$ cat src/rtl/systolic_feeder_if.sv
// Operand stream into the systolic feeder: one A column and one B row per valid/ready beat.
interface systolic_feeder_if #(
  parameter int data_width = 8,
  parameter int N = 2
);
  logic                    in_valid;
  logic                    in_ready;
  logic [N*data_width-1:0] in_a;
  logic [N*data_width-1:0] in_b;

  modport master (output in_valid, output in_a, output in_b, input in_ready);
  modport slave  (input in_valid, input in_a, input in_b, output in_ready);
endinterface

$ cat src/rtl/systolic_feeder.sv
// Skews operand beats onto the N x N array edges (lane i delayed 2i en-cycles, beat at c on lane 0 at c+1); a stall freezes feeder and array together.
// SYSTOLIC_FEEDER_STALL_CNT_EN compiles in a saturating count of FEED cycles without in_valid.
module systolic_feeder #(
  parameter int data_width = 8,
  parameter int N = 2,
  parameter int K_MAX = 16
) (
  input  logic                         clk,
  input  logic                         rst,
  input  logic                         start,
  input  logic [$clog2(K_MAX+1)-1:0]   k_len,
  systolic_feeder_if.slave             op,
  output logic [N*data_width-1:0]      a_edge,
  output logic [N*data_width-1:0]      b_edge,
  output logic                         pe_en,
  output logic                         array_clr,
  output logic                         busy,
  output logic                         done,
  output logic [15:0]                  stall_cnt
);
  localparam int KW = $clog2(K_MAX+1);
  localparam int DRAIN_LEN = 4*(N-1) + 4;
  localparam int DCW = $clog2(DRAIN_LEN+1);

  typedef enum logic [2:0] {S_IDLE, S_CLEAR, S_FEED, S_DRAIN, S_DONE} state_t;

  state_t         state;
  logic [KW-1:0]  k_lim;
  logic [KW-1:0]  k_cnt;
  logic [DCW-1:0] drain_cnt;
  logic [KW-1:0]  k_clamped;
  logic           feeding;
  logic           accept;
  logic           last_beat;

  assign k_clamped = (k_len > KW'(K_MAX)) ? KW'(K_MAX) : k_len;
  assign feeding   = (state == S_FEED);
  assign accept    = feeding && op.in_valid;
  assign pe_en     = accept || (state == S_DRAIN);
  assign last_beat = (k_cnt == k_lim - KW'(1));

  always_ff @(posedge clk or posedge rst) begin
    if (rst) begin
      state       <= S_IDLE;
      k_lim       <= '0;
      k_cnt       <= '0;
      drain_cnt   <= '0;
      op.in_ready <= 1'b0;
      array_clr   <= 1'b0;
      busy        <= 1'b0;
      done        <= 1'b0;
    end else begin
      case (state)
        S_IDLE: begin
          if (start) begin
            state     <= S_CLEAR;
            k_lim     <= k_clamped;
            k_cnt     <= '0;
            array_clr <= 1'b1;
            busy      <= 1'b1;
          end
        end
        S_CLEAR: begin
          array_clr <= 1'b0;
          if (k_lim == '0) begin
            state <= S_DONE;
            done  <= 1'b1;
          end else begin
            state       <= S_FEED;
            op.in_ready <= 1'b1;
          end
        end
        S_FEED: begin
          if (op.in_valid) begin
            k_cnt <= k_cnt + KW'(1);
            if (last_beat) begin
              state       <= S_DRAIN;
              op.in_ready <= 1'b0;
              drain_cnt   <= '0;
            end
          end
        end
        S_DRAIN: begin
          // Long enough for the last beat to cross the far corner PE.
          if (drain_cnt == DCW'(DRAIN_LEN-1)) begin
            state <= S_DONE;
            done  <= 1'b1;
          end else begin
            drain_cnt <= drain_cnt + DCW'(1);
          end
        end
        S_DONE: begin
          state <= S_IDLE;
          done  <= 1'b0;
          busy  <= 1'b0;
        end
        default: state <= S_IDLE;
      endcase
    end
  end

  for (genvar i = 0; i < N; i++) begin : g_lane
    localparam int DEPTH = 2*i + 1;
    logic [data_width-1:0] a_sr [DEPTH];
    logic [data_width-1:0] b_sr [DEPTH];
    logic [data_width-1:0] a_inj;
    logic [data_width-1:0] b_inj;

    // Outside an accepted beat (DRAIN) zeros are shifted in.
    assign a_inj = accept ? op.in_a[i*data_width +: data_width] : '0;
    assign b_inj = accept ? op.in_b[i*data_width +: data_width] : '0;

    always_ff @(posedge clk or posedge rst) begin
      if (rst) begin
        for (int s = 0; s < DEPTH; s++) begin
          a_sr[s] <= '0;
          b_sr[s] <= '0;
        end
      end else if (state == S_CLEAR) begin
        for (int s = 0; s < DEPTH; s++) begin
          a_sr[s] <= '0;
          b_sr[s] <= '0;
        end
      end else if (pe_en) begin
        a_sr[0] <= a_inj;
        b_sr[0] <= b_inj;
        for (int s = 1; s < DEPTH; s++) begin
          a_sr[s] <= a_sr[s-1];
          b_sr[s] <= b_sr[s-1];
        end
      end
    end

    assign a_edge[i*data_width +: data_width] = a_sr[DEPTH-1];
    assign b_edge[i*data_width +: data_width] = b_sr[DEPTH-1];
  end

`ifdef SYSTOLIC_FEEDER_STALL_CNT_EN
  logic [15:0] stall_q;

  always_ff @(posedge clk or posedge rst) begin
    if (rst) begin
      stall_q <= '0;
    end else if (state == S_CLEAR) begin
      stall_q <= '0;
    end else if (feeding && !op.in_valid && (stall_q != 16'hFFFF)) begin
      stall_q <= stall_q + 16'd1;
    end
  end

  assign stall_cnt = stall_q;
`else
  assign stall_cnt = '0;
`endif

endmodule

$ cat src/flat_wrapper.sv
// flat-port wrapper written by rule: the top's interface ports become plain ports
module systolic_feeder_flat 
#(
  parameter int data_width = 8,
  parameter int N = 2,
  parameter int K_MAX = 16
)
  (clk, rst, start, k_len, a_edge, b_edge, pe_en, array_clr, busy, done, stall_cnt, op_in_valid, op_in_a, op_in_b, op_in_ready);
  systolic_feeder_if #(.data_width(data_width), .N(N)) op_i ();
  input  logic clk;
  input  logic rst;
  input  logic start;
  input  logic [$clog2(K_MAX+1)-1:0] k_len;
  output logic [N*data_width-1:0] a_edge;
  output logic [N*data_width-1:0] b_edge;
  output logic pe_en;
  output logic array_clr;
  output logic busy;
  output logic done;
  output logic [15:0] stall_cnt;
  input wire logic [$bits(op_i.in_valid)-1:0] op_in_valid;
  input wire logic [$bits(op_i.in_a)-1:0] op_in_a;
  input wire logic [$bits(op_i.in_b)-1:0] op_in_b;
  output wire logic [$bits(op_i.in_ready)-1:0] op_in_ready;
  assign op_i.in_valid = op_in_valid;
  assign op_i.in_a = op_in_a;
  assign op_i.in_b = op_in_b;
  assign op_in_ready = op_i.in_ready;
  systolic_feeder #(.data_width(data_width), .N(N), .K_MAX(K_MAX)) u_core (.clk(clk), .rst(rst), .start(start), .k_len(k_len), .op(op_i), .a_edge(a_edge), .b_edge(b_edge), .pe_en(pe_en), .array_clr(array_clr), .busy(busy), .done(done), .stall_cnt(stall_cnt));
endmodule
$ cat config.mk
export PLATFORM = asap7
export DESIGN_NAME = systolic_feeder_flat
export DESIGN_NICKNAME = d
export VERILOG_FILES = /design/src/rtl/systolic_feeder_if.sv /design/src/rtl/systolic_feeder.sv /design/src/flat_wrapper.sv
export SDC_FILE = /design/constraint.sdc
export NUM_CORES = 1
export LEC_CHECK = 0
export BUFFER_PORTS_ARGS = -buffer_cell BUFx4_ASAP7_75t_R
export CORE_ASPECT_RATIO = 1.5
export CORE_UTILIZATION = 60
export CORNER = TC
export DETAILED_ROUTE_END_ITERATION = 10
export GPL_TIMING_DRIVEN = 0
export PLACE_DENSITY_LB_ADDON = 0.08
export SLEW_MARGIN = 5
export SYNTH_ARGS = -nofsm -noshare
export SYNTH_HDL_FRONTEND = slang
export SYNTH_SLANG_ARGS = --single-unit
$ cat constraint.sdc
# times in ps, capacitances in fF
create_clock -name clk -period 465 [get_ports clk]
set_clock_uncertainty 5 [all_clocks]
set_input_delay 46.5 -clock clk [delete_from_list [all_inputs] [get_ports clk]]
set_output_delay 46.5 -clock clk [all_outputs]
set_load 10 [all_outputs]
==> results of run 1 <==
cell families after synthesis:
family	count (synthesis)	synth area share
AO/OA/AOI/OAI	92	0.177
XOR/XNOR	8	0.0216
buffers and inverters	140	0.137
flip-flops	85	0.543
other	2	0.00147
AND/OR/NAND/NOR	78	0.121
power groups by stage:
stage / clock network, mW / logic, mW / registers (mW)
after floorplan: 0 / 0.622 / 0.405
after global placement: 0 / 0.750 / 0.410
after detailed placement: 0 / 0.762 / 0.411
after CTS: 0.150 / 0.765 / 0.405
after global routing: 0.157 / 0.793 / 0.410
final: 0.150 / 0.765 / 0.404
metrics by stage:
stage          hold slack [ps]  instances  utilization
6_report                  5.35        686        0.802
5_1_grt                   1.20        686        0.802
4_1_cts                   3.89        686        0.802
3_5_place_dp              50.6        670        0.781
3_3_place_gp              50.0        669        0.776
2_1_floorplan             48.5        504            -
path summary, 6_finish.rpt:
path / cells past startpoint / to / start / slack [ps]
worst min register to register: 1 / u_core.drain_cnt[3] / u_core.drain_cnt[3] / 49
worst max register to register: 6 / u_core.k_cnt[4] / u_core.state[2] / 178
worst max-delay path: 5 / pe_en / u_core.state[2] / 139
min in group asynchronous: 2 / u_core.g_lane[0].b_sr[1] / rst / 7
worst min-delay path: 2 / u_core.k_lim[4] / k_len[4] / 5
max in group asynchronous: 3 / u_core.g_lane[1].a_sr[17] / rst / 348
routing by layer:
metal,track usage,share of wire
M7,0,0
M5,0.0433,0.067
M2,0.183,0.28
M4,0.0342,0.094
M6,0,0
M3,0.238,0.56
area by class of cell:
class | count | area (um2)
timing repair buffer | 78 | 8.30
clock inverter | 1 | 0.0875
inverter | 83 | 3.72
tap | 88 | 2.57
sequential | 85 | 32.2
multi-input combinational | 178 | 19.0
fill | 467 | 18.9
buffer | 57 | 4.42
clock buffer | 15 | 1.95
tie | 101 | 4.42
registers in the layout (all words and copies together) (netlist names):
| name | count |
|---|---|
| u_core.a_edge | 8 |
| u_core.g_lane.a_sr | 24 |
| u_core.k_cnt | 5 |
| u_core.state | 3 |
| u_core.g_lane.b_sr | 24 |
| u_core.drain_cnt | 4 |
| u_core.array_clr | 1 |
| u_core.busy | 1 |
| u_core.done | 1 |
| u_core.op.in_ready | 1 |
| u_core.b_edge | 8 |
| u_core.k_lim | 5 |
cells in the mapped netlist:
cell type / count
TIELOx1: 1
TIEHIx1: 1
NOR2x2: 1
NAND2x1: 7
BUFx6f: 2
AO32x1: 32
AND5x1: 2
AND4x1: 3
OR5x1: 1
OR3x1: 38
OA21x2: 3
OA31x2: 1
AOI21x1: 3
AND2x4: 1
OR4x1: 3
AO22x2: 1
XNOR2x2: 4
AND2x2: 4
INVx1: 81
AND3x1: 11
OR2x2: 1
XOR2x2: 4
DFFASRHQNx1: 85
OA211x2: 34
BUFx3: 8
OAI21x1: 7
INVx3: 2
NOR2x1: 5
BUFx2: 47
NOR3x1: 1
AO21x1: 11
==> flow_metrics.env, run 1 <==
export IMPL_clockPowerShare=0.114
export IMPL_period_share=0.701
export IMPL_setup_viol=0
export IMPL_cts_tree="built"
export IMPL_layout_cells_most_common="BUFx4"
export IMPL_fmaxAchievable_mhz=3070
export IMPL_htreeDepth=3
export IMPL_worst_pin_slew_ps=122
export IMPL_grt_usage=0.103
export IMPL_status="finished clean"
export IMPL_cp_top_family="simple AND/OR/NAND/NOR gates"
export IMPL_grt_pass1_vias=4076
export IMPL_max_stage_delay_ps=61
export IMPL_synth_top_cell_by_area="DFFASRHQNx1"
export IMPL_drive_gt1_frac=0.348
export IMPL_ioPinCount=94
export IMPL_place_gp_congestion=0.541
export IMPL_arrival_ps=275
export IMPL_slew_limit_headroom=0.617
export IMPL_cts_root_buf="BUFx4"
export IMPL_leakagePower_nw=51.4
export IMPL_coreArea_um2=95.6
export IMPL_via_count=4323
export IMPL_syn_inst=405
export IMPL_grt_max_degree=46
export IMPL_critical_path_required_ps=414
export IMPL_ys_types=31
export IMPL_synth_top_area_frac=0.543
export IMPL_cts_resized=0
export IMPL_die_area_um2=144
export IMPL_final_max_slew_violation_count=0
export IMPL_final_hold_violation_count=0
export IMPL_die_width_um=10.1
export IMPL_drtPass1Iterations=3
export IMPL_wl_m2_um=320
export IMPL_min_delay_path_class="primary input to flip-flop"
export IMPL_maxCapViolCount=0
export IMPL_yosysWarnings=1
export IMPL_rsz0062_at_grt="no"
export IMPL_grt_pass1_wl_mm=1.85
export IMPL_cts_buffers_inserted=9
export IMPL_worstPathMaxFanout=8
export IMPL_ir_drop_mv=3.82
export IMPL_pwr_density_cell_nw_per_um2=17200
export IMPL_p_sw_frac=0.417
export IMPL_start_util=0.621
export IMPL_wl_mm=1.15
export IMPL_synth_area_leaders="DFFASRHQNx1 54%, OA211x2 6.7%, AO32x1 6.3%, INVx1 6.0%, BUFx2 5.8%"
export IMPL_route_detailed_drc=0
export IMPL_end_kind="primary output"
export IMPL_worstPathCellList="BUFx6f, INVx3, OR4x1, NAND2x1, BUFx4"
export IMPL_clockBufferDepth=2
export IMPL_diodes=0
export IMPL_p_seq_frac=0.306
export IMPL_internal_power_mw=0.768
export IMPL_die_height_um=14.2
export IMPL_startpoint_type="flip-flop"
export IMPL_avgSynthCellArea_um2=0.147
export IMPL_period_minus_slack_ps=326
export IMPL_netlist_area_um2=59.4
export IMPL_clkLatencyLatePin_ps=64
export IMPL_crit_type="flip-flop to primary output"
export IMPL_route_m3_wl_um=648
export IMPL_ys_ff_latch=85
export IMPL_p_total_mw=1.32
export IMPL_wl_m4_um=108
export IMPL_fin_ws_ps=139
export IMPL_vias_per_cell=6.30
export IMPL_post_cts_repair_setup_buffers=0
export IMPL_power_net_switching_mw=0.550
export IMPL_drtAntennaViolNets=0
export IMPL_io_buffer_count=77
export IMPL_ys_seq_area_frac=0.543
export IMPL_slowest_stage="DFFASRHQNx1"
export IMPL_final_nets=634
export IMPL_clk_pin_slew_worst_paths_ps=25
export IMPL_cts_sinks=85
export IMPL_hpwl_um=895
export IMPL_grt_overflow=0
export IMPL_num_rows=44
export IMPL_cts_hold_buffers=0
export IMPL_drtIter0Drc=65
export IMPL_stdcell_area_um2=76.6
export IMPL_tns_ps=0
export IMPL_combPwrFrac=0.580
export IMPL_dpl_cell_area_um2=74.6
export IMPL_pre_cts_ws_ps=185
export IMPL_post_drt_wl_per_cell_um=1.68
export IMPL_final_cell_mix="86 x BUFx4, 85 x DFFASRHQNx1, 85 x TIEHIx1"
export IMPL_area_delta_synth_final_pct=29.1
export IMPL_path_buf_inv=3
Power figures use the tool's default switching activity.
==> run 2, diff against run 1 <==
--- a/config.mk
+++ b/config.mk
@@ -7,7 +7,7 @@
 export LEC_CHECK = 0
 export BUFFER_PORTS_ARGS = -buffer_cell BUFx4_ASAP7_75t_R
 export CORE_ASPECT_RATIO = 1.5
-export CORE_UTILIZATION = 60
+export CORE_UTILIZATION = 50
 export CORNER = TC
 export DETAILED_ROUTE_END_ITERATION = 10
 export GPL_TIMING_DRIVEN = 0
==> constraint.sdc (replaced) <==
# times in ps, capacitances in fF
create_clock -name clk -period 300 [get_ports clk]
set_clock_uncertainty 5 [all_clocks]
set_input_delay 30 -clock clk [delete_from_list [all_inputs] [get_ports clk]]
set_output_delay 30 -clock clk [all_outputs]
set_load 10 [all_outputs]
==> run 2 against run 1 <==
Effect of this change:
- count of clock-buffer cells in the layout decreased by 4
- sequential power increased by 55%
- largest power group unchanged
- power increased by 54%
- worst setup slack lost 130 ps
- critical endpoint is now u_core.k_cnt[3]
==> flow_metrics.env, run 2 (same netlist as run 1, synthesis figures left out) <==
export IMPL_clockBufferDepth=2
export IMPL_status="finished clean"
export IMPL_pre_cts_ws_ps=17.7
export IMPL_stdcell_count=740
export IMPL_pwr_density_cell_nw_per_um2=25300
export IMPL_htreeDepth=3
export IMPL_stdcell_area_um2=80.1
export IMPL_period_minus_slack_ps=291
export IMPL_min_delay_start="op_in_b[3]"
export IMPL_grt_overflow=0
export IMPL_fin_hold_ws_ps=2.95
export IMPL_fin_ws_ps=8.66
export IMPL_worstPathMaxFanout=8
export IMPL_wl_m4_um=69
export IMPL_worstPathCellList="BUFx6f, INVx3, OR4x1, BUFx3, BUFx3, OR4x1, NAND2x1, AND3x1"
export IMPL_post_drt_wl_per_cell_um=1.60
export IMPL_wl_m2_um=377
export IMPL_route_m3_wl_um=661
export IMPL_critical_path_required_ps=342
export IMPL_layout_cells_most_common="BUFx2"
export IMPL_worst_pin_slew_ps=85.3
export IMPL_cts_tree="built"
export IMPL_p_total_mw=2.03
export IMPL_place_gp_congestion=0.566
export IMPL_crit_type="flip-flop to flip-flop"
export IMPL_clk_pin_slew_worst_paths_ps=28
export IMPL_end_kind="flip-flop"
export IMPL_vias_per_cell=5.94
export IMPL_final_max_slew_violation_count=0
export IMPL_diodes=0
export IMPL_coreArea_um2=117
export IMPL_hpwl_um=887
export IMPL_grt_usage=0.0903
export IMPL_die_width_um=10.9
export IMPL_slew_limit_headroom=0.733
export IMPL_area_delta_synth_final_pct=34.9
export IMPL_period_share=0.971
export IMPL_dpl_cell_count=681
export IMPL_grt_pass1_wl_mm=1.97
export IMPL_arrival_ps=333
export IMPL_maxCapViolCount=0
export IMPL_min_delay_path_class="primary input to flip-flop"
export IMPL_grt_max_degree=43
export IMPL_startpoint_type="flip-flop"
export IMPL_startpoint="u_core.state[2]"
export IMPL_rsz0062_at_grt="no"
export IMPL_slowest_stage="DFFASRHQNx1"
export IMPL_cts_sinks=85
export IMPL_fmaxAchievable_mhz=3430
export IMPL_max_stage_delay_ps=62
export IMPL_setup_viol=0
export IMPL_leakagePower_nw=54.4
export IMPL_final_nets=678
export IMPL_drtIter0Drc=102
export IMPL_route_detailed_drc=0
export IMPL_drtPass1Iterations=6
export IMPL_die_height_um=15.3
export IMPL_final_cell_mix="88 x BUFx2, 85 x BUFx4, 85 x DFFASRHQNx1, 85 x TIEHIx1, 80 x INVx1"
export IMPL_io_buffer_count=77
export IMPL_largest_registers="u_core.g_lane.a_sr: 24 flops, u_core.g_lane.b_sr: 24 flops"
export IMPL_wl_mm=1.18
export IMPL_fill_cells=673
export IMPL_reg2reg_from="u_core.state[2]"
export IMPL_final_hold_violation_count=0
export IMPL_drive_gt1_frac=0.393
export IMPL_start_util=0.507
export IMPL_via_count=4397
export IMPL_ir_drop_mv=6.24
export IMPL_drtAntennaViolNets=0
export IMPL_ioPinCount=94
export IMPL_die_area_um2=167
export IMPL_num_rows=49
export IMPL_cts_root_buf="BUFx4"
export IMPL_clkLatencyLatePin_ps=64
export IMPL_dpl_cell_area_um2=75.2
export IMPL_cts_buffers_inserted=9
export IMPL_grt_pass1_vias=4363
## run 2: worst max-delay path: cells and delay by family (launching register included)
family | cells | cell delay (ps)
flip-flops | 1 | 62
buffers and inverters | 4 | 79
AND/OR/NAND/NOR | 4 | 127
## run 2: final timing paths
path	end	slack (ps)	cells past startpoint
max	u_core.k_cnt[3]	9	8
min reg2reg	u_core.drain_cnt[3]	50	1
max reg2reg	u_core.k_cnt[3]	9	8
min	u_core.g_lane[0].b_sr[3]	3	3
max in group asynchronous	u_core.a_edge[12]	178	6
min in group asynchronous	u_core.g_lane[1].b_sr[21]	6	4
## run 2: final cells by class
cell class                 instances  area [um2]  share of cell area
sequential                        85        32.2               0.402
clock inverter                     5       0.394             0.00492
tap                               98        2.86              0.0357
clock buffer                      11        1.30              0.0162
buffer                            57        4.42              0.0552
inverter                          83        3.72              0.0464
timing repair buffer             122        11.8               0.147
tie                              101        4.42              0.0552
multi-input combinational        178        19.0               0.237
## run 2: per-stage QoR
stage                     TNS [ps]   util
after floorplan                  0      -
after detailed placement         0  0.642
final                            0  0.684
after global placement       -3145  0.635
after global routing             0  0.684
after CTS                        0  0.683
## run 2: power by group
group | internal (mW) | switching, mW | total [mW] | leakage (nW)
registers | 0.553 | 0.0730 | 0.626 | 14.3
logic | 0.529 | 0.671 | 1.20 | 38.1
clock network | 0.0863 | 0.116 | 0.202 | 2.05
## run 2: routing by layer
layer	global-route usage	vias to the layer above	part of all wire
M6	0	0	0
M5	0.0366	0	0.063
M4	0.0237	76	0.058
M2	0.167	2381	0.32
M7	0	-	0
M1	-	1702	-
M3	0.209	238	0.56
## run 2: timing repair
| item | 4_1_cts | 5_1_grt |
|---|---|---|
| hold buffers | 41 | 0 |
| endpoints found under the hold margin | 52 | 0 |
| endpoints found under the setup margin | 1 | 2 |
| setup buffers | 2 | 0 |
| pin swaps | 1 | 1 |
| gates resized for setup | 0 | 1 |
==> run 3, diff against run 2 <==
--- a/config.mk
+++ b/config.mk
@@ -5,9 +5,10 @@
 export SDC_FILE = /design/constraint.sdc
 export NUM_CORES = 1
 export LEC_CHECK = 0
+export ABC_AREA = 1
 export BUFFER_PORTS_ARGS = -buffer_cell BUFx4_ASAP7_75t_R
 export CORE_ASPECT_RATIO = 1.5
-export CORE_UTILIZATION = 50
+export CORE_UTILIZATION = 51
 export CORNER = TC
 export DETAILED_ROUTE_END_ITERATION = 10
 export GPL_TIMING_DRIVEN = 0
==> run 3 against run 2 <==
Effect of this change:
- final cell count increased by 4.9%
- clock power decreased by 4%
- core utilization increased by 0.34 points
- first-iteration DRC count increased by 0.98%
- non-clock buffer count increased by 6
- area after synthesis increased by 5.8%
- worst setup slack improved by 4.0 ps
- sequential share of layout area decreased by 1.7 points
- critical path type is now flip-flop to primary output
- highest routed layer unchanged
==> flow_metrics.env, run 3 <==
export IMPL_post_drt_wl_per_cell_um=1.52
export IMPL_combPwrFrac=0.588
export IMPL_ir_drop_mv=5.87
export IMPL_final_hold_violation_count=0
export IMPL_grt_overflow=0
export IMPL_async_flop_share=1.00
export IMPL_worstPathCellList="INVx1, AND3x2, INVx2, NAND2x1, BUFx4f"
export IMPL_diodes=0
export IMPL_htreeDepth=3
export IMPL_clockBufferDepth=2
export IMPL_cts_root_buf="BUFx4"
export IMPL_pwr_density_cell_nw_per_um2=21800
export IMPL_worst_pin_slew_ps=74.0
export IMPL_cp_top_family="buffers and inverters"
export IMPL_crit_type="flip-flop to primary output"
export IMPL_maxCapViolCount=0
export IMPL_ys_types=29
export IMPL_min_delay_start="start"
export IMPL_drtPass1Iterations=4
export IMPL_hpwl_um=916
export IMPL_start_util=0.516
export IMPL_die_area_um2=172
export IMPL_routed_top_layer="M5"
export IMPL_layout_cells_most_common="BUFx2"
export IMPL_reg2reg_from="u_core.state[0]"
export IMPL_clkLatencyLatePin_ps=65
export IMPL_grt_usage=0.0867
export IMPL_final_max_slew_violation_count=0
export IMPL_arrival_ps=252
export IMPL_num_rows=50
export IMPL_min_to="u_core.state[1]"
export IMPL_final_nets=712
export IMPL_synthTopCellsByCount="85 x DFFASRHQNx1, 81 x INVx1, 52 x BUFx2, 48 x OAI21x1, 38 x OR3x1"
export IMPL_cts_sinks=85
export IMPL_avgSynthCellArea_um2=0.144
export IMPL_place_gp_congestion=0.538
export IMPL_wl_mm=1.18
export IMPL_period_minus_slack_ps=287
export IMPL_coreArea_um2=122
export IMPL_min_path_cells=4
export IMPL_p_seq_frac=0.306
export IMPL_clockPowerShare=0.106
export IMPL_route_detailed_drc=0
export IMPL_slowest_stage="DFFASRHQNx1"
export IMPL_internal_power_mw=0.949
export IMPL_startpoint_type="flip-flop"
export IMPL_status="finished clean"
export IMPL_synth_area_leaders="DFFASRHQNx1 51%, OAI21x1 8.9%, BUFx2 6.0%, AO32x1 5.9%, INVx1 5.6%"
export IMPL_tns_ps=0
export IMPL_ys_flop_type="DFFASRHQNx1"
export IMPL_r2r_end="u_core.k_cnt[2]"
export IMPL_fmaxAchievable_mhz=3480
export IMPL_wl_m2_um=355
export IMPL_worstPathMaxFanout=4
export IMPL_drtIter0Drc=103
export IMPL_setup_viol=0
export IMPL_synth_top_area_frac=0.513
export IMPL_end_kind="primary output"
export IMPL_final_cell_mix="99 x BUFx2, 85 x DFFASRHQNx1, 85 x TIEHIx1"
export IMPL_synth_most_common_cell="DFFASRHQNx1"
export IMPL_max_stage_delay_ps=64
export IMPL_period_share=0.958
export IMPL_ioPinCount=94
export IMPL_path_buf_inv=3
export IMPL_synth_top_cell_by_area="DFFASRHQNx1"
export IMPL_min_delay_path_class="primary input to flip-flop"
export IMPL_power_net_switching_mw=0.877
export IMPL_vias_per_cell=5.87
export IMPL_clk_pin_slew_worst_paths_ps=24
export IMPL_finish_utilization=0.687
export IMPL_p_sw_frac=0.480
export IMPL_netlist_area_um2=62.8
export IMPL_startpoint="u_core.state[1]"
export IMPL_die_height_um=15.6
export IMPL_ys_ff_latch=85
export IMPL_cts_buffers_inserted=9
export IMPL_cts_tree="built"
export IMPL_ys_seq_area_frac=0.513
export IMPL_via_count=4552
export IMPL_r2r_cells=9
export IMPL_leakagePower_nw=59.4
export IMPL_drive_gt1_frac=0.336
export IMPL_io_buffer_count=76
export IMPL_yosysWarnings=1
export IMPL_grt_pass1_wl_mm=1.96
export IMPL_route_m3_wl_um=677
export IMPL_grt_pass1_vias=4399
export IMPL_die_width_um=11.1
export IMPL_drtAntennaViolNets=0
export IMPL_grt_max_degree=34
export IMPL_regToRegSetupSlack_ps=13
export IMPL_rsz0062_at_grt="no"
export IMPL_largest_registers="u_core.g_lane.a_sr: 24 flops, u_core.g_lane.b_sr: 24 flops"
export IMPL_wl_m4_um=87
export IMPL_critical_path_required_ps=265
export IMPL_syn_inst=436
export IMPL_area_delta_synth_final_pct=33.1
export IMPL_slew_limit_headroom=0.769
run 3: cell type report:
class                      count  area, um2
clock buffer                  13       1.31
buffer                        60       4.61
sequential                    85       32.2
tie                          101       4.42
timing repair buffer         125       11.9
clock inverter                 3      0.248
multi-input combinational    206       22.3
fill                         678       38.1
tap                          100       2.92
inverter                      83       3.72
run 3: repair_timing:
item                       in CTS  in global routing
setup endpoints to repair       1                 30
gates cloned                    0                  0
hold endpoints to repair       58                  3
hold buffers                   41                  3
gates resized for setup         1                  4
setup buffers                   3                  0
pin swaps                       1                  1
run 3: power groups by stage:
stage	Sequential (mW)	Combinational, mW	Clock [mW]
2_1_floorplan	0.562	0.864	0
3_3_place_gp	0.571	1.04	0
3_5_place_dp	0.573	1.05	0
4_1_cts	0.560	1.07	0.194
5_1_grt	0.568	1.12	0.203
6_report	0.559	1.07	0.193
run 3: how the worst max path moves through the flow:
stage | to | cells after the start
floorplan | u_core.a_edge[10] | 9
global placement | u_core.b_edge[14] | 2
detailed placement | u_core.g_lane[0].b_sr[3] | 8
CTS | pe_en | 5
global route | pe_en | 5
finish | pe_en | 5
run 3: per-stage QoR:
step / instances / hold WS [ps] / instance area (um2) / power [mW] / setup slack, ps
after floorplan: 535 / 31.7 / 67.1 / 1.43 / 28.4
after global placement: 711 / 50.5 / 77.8 / 1.61 / -41.2
after detailed placement: 713 / 49.3 / 78.5 / 1.63 / 3.18
after CTS: 773 / 0.393 / 83.3 / 1.83 / 3.16
after global routing: 776 / 0.783 / 83.6 / 1.89 / 2.98
final: 776 / 3.81 / 83.6 / 1.83 / 12.7
run 3: cell families after synthesis:
kind of cell,Yosys count,share of synthesized area
AO/OA/AOI/OAI,102,0.189
XOR/XNOR,3,0.00789
buffers and inverters,143,0.132
flip-flops,85,0.513
other,2,0.00139
AND/OR/NAND/NOR,101,0.157
run 3: worst register-to-register path, delay by kind of cell, from the launching register on:
family | cells | stage delay, ps
AND/OR/NAND/NOR | 7 | 151
buffers and inverters | 2 | 49
flip-flops | 1 | 65
run 3: routing by layer:
metal,global-route usage,vias up
M1,-,1759
M2,0.154,2481
M3,0.205,235
M4,0.0251,77
M5,0.0338,0
M6,0,0
M7,0,-
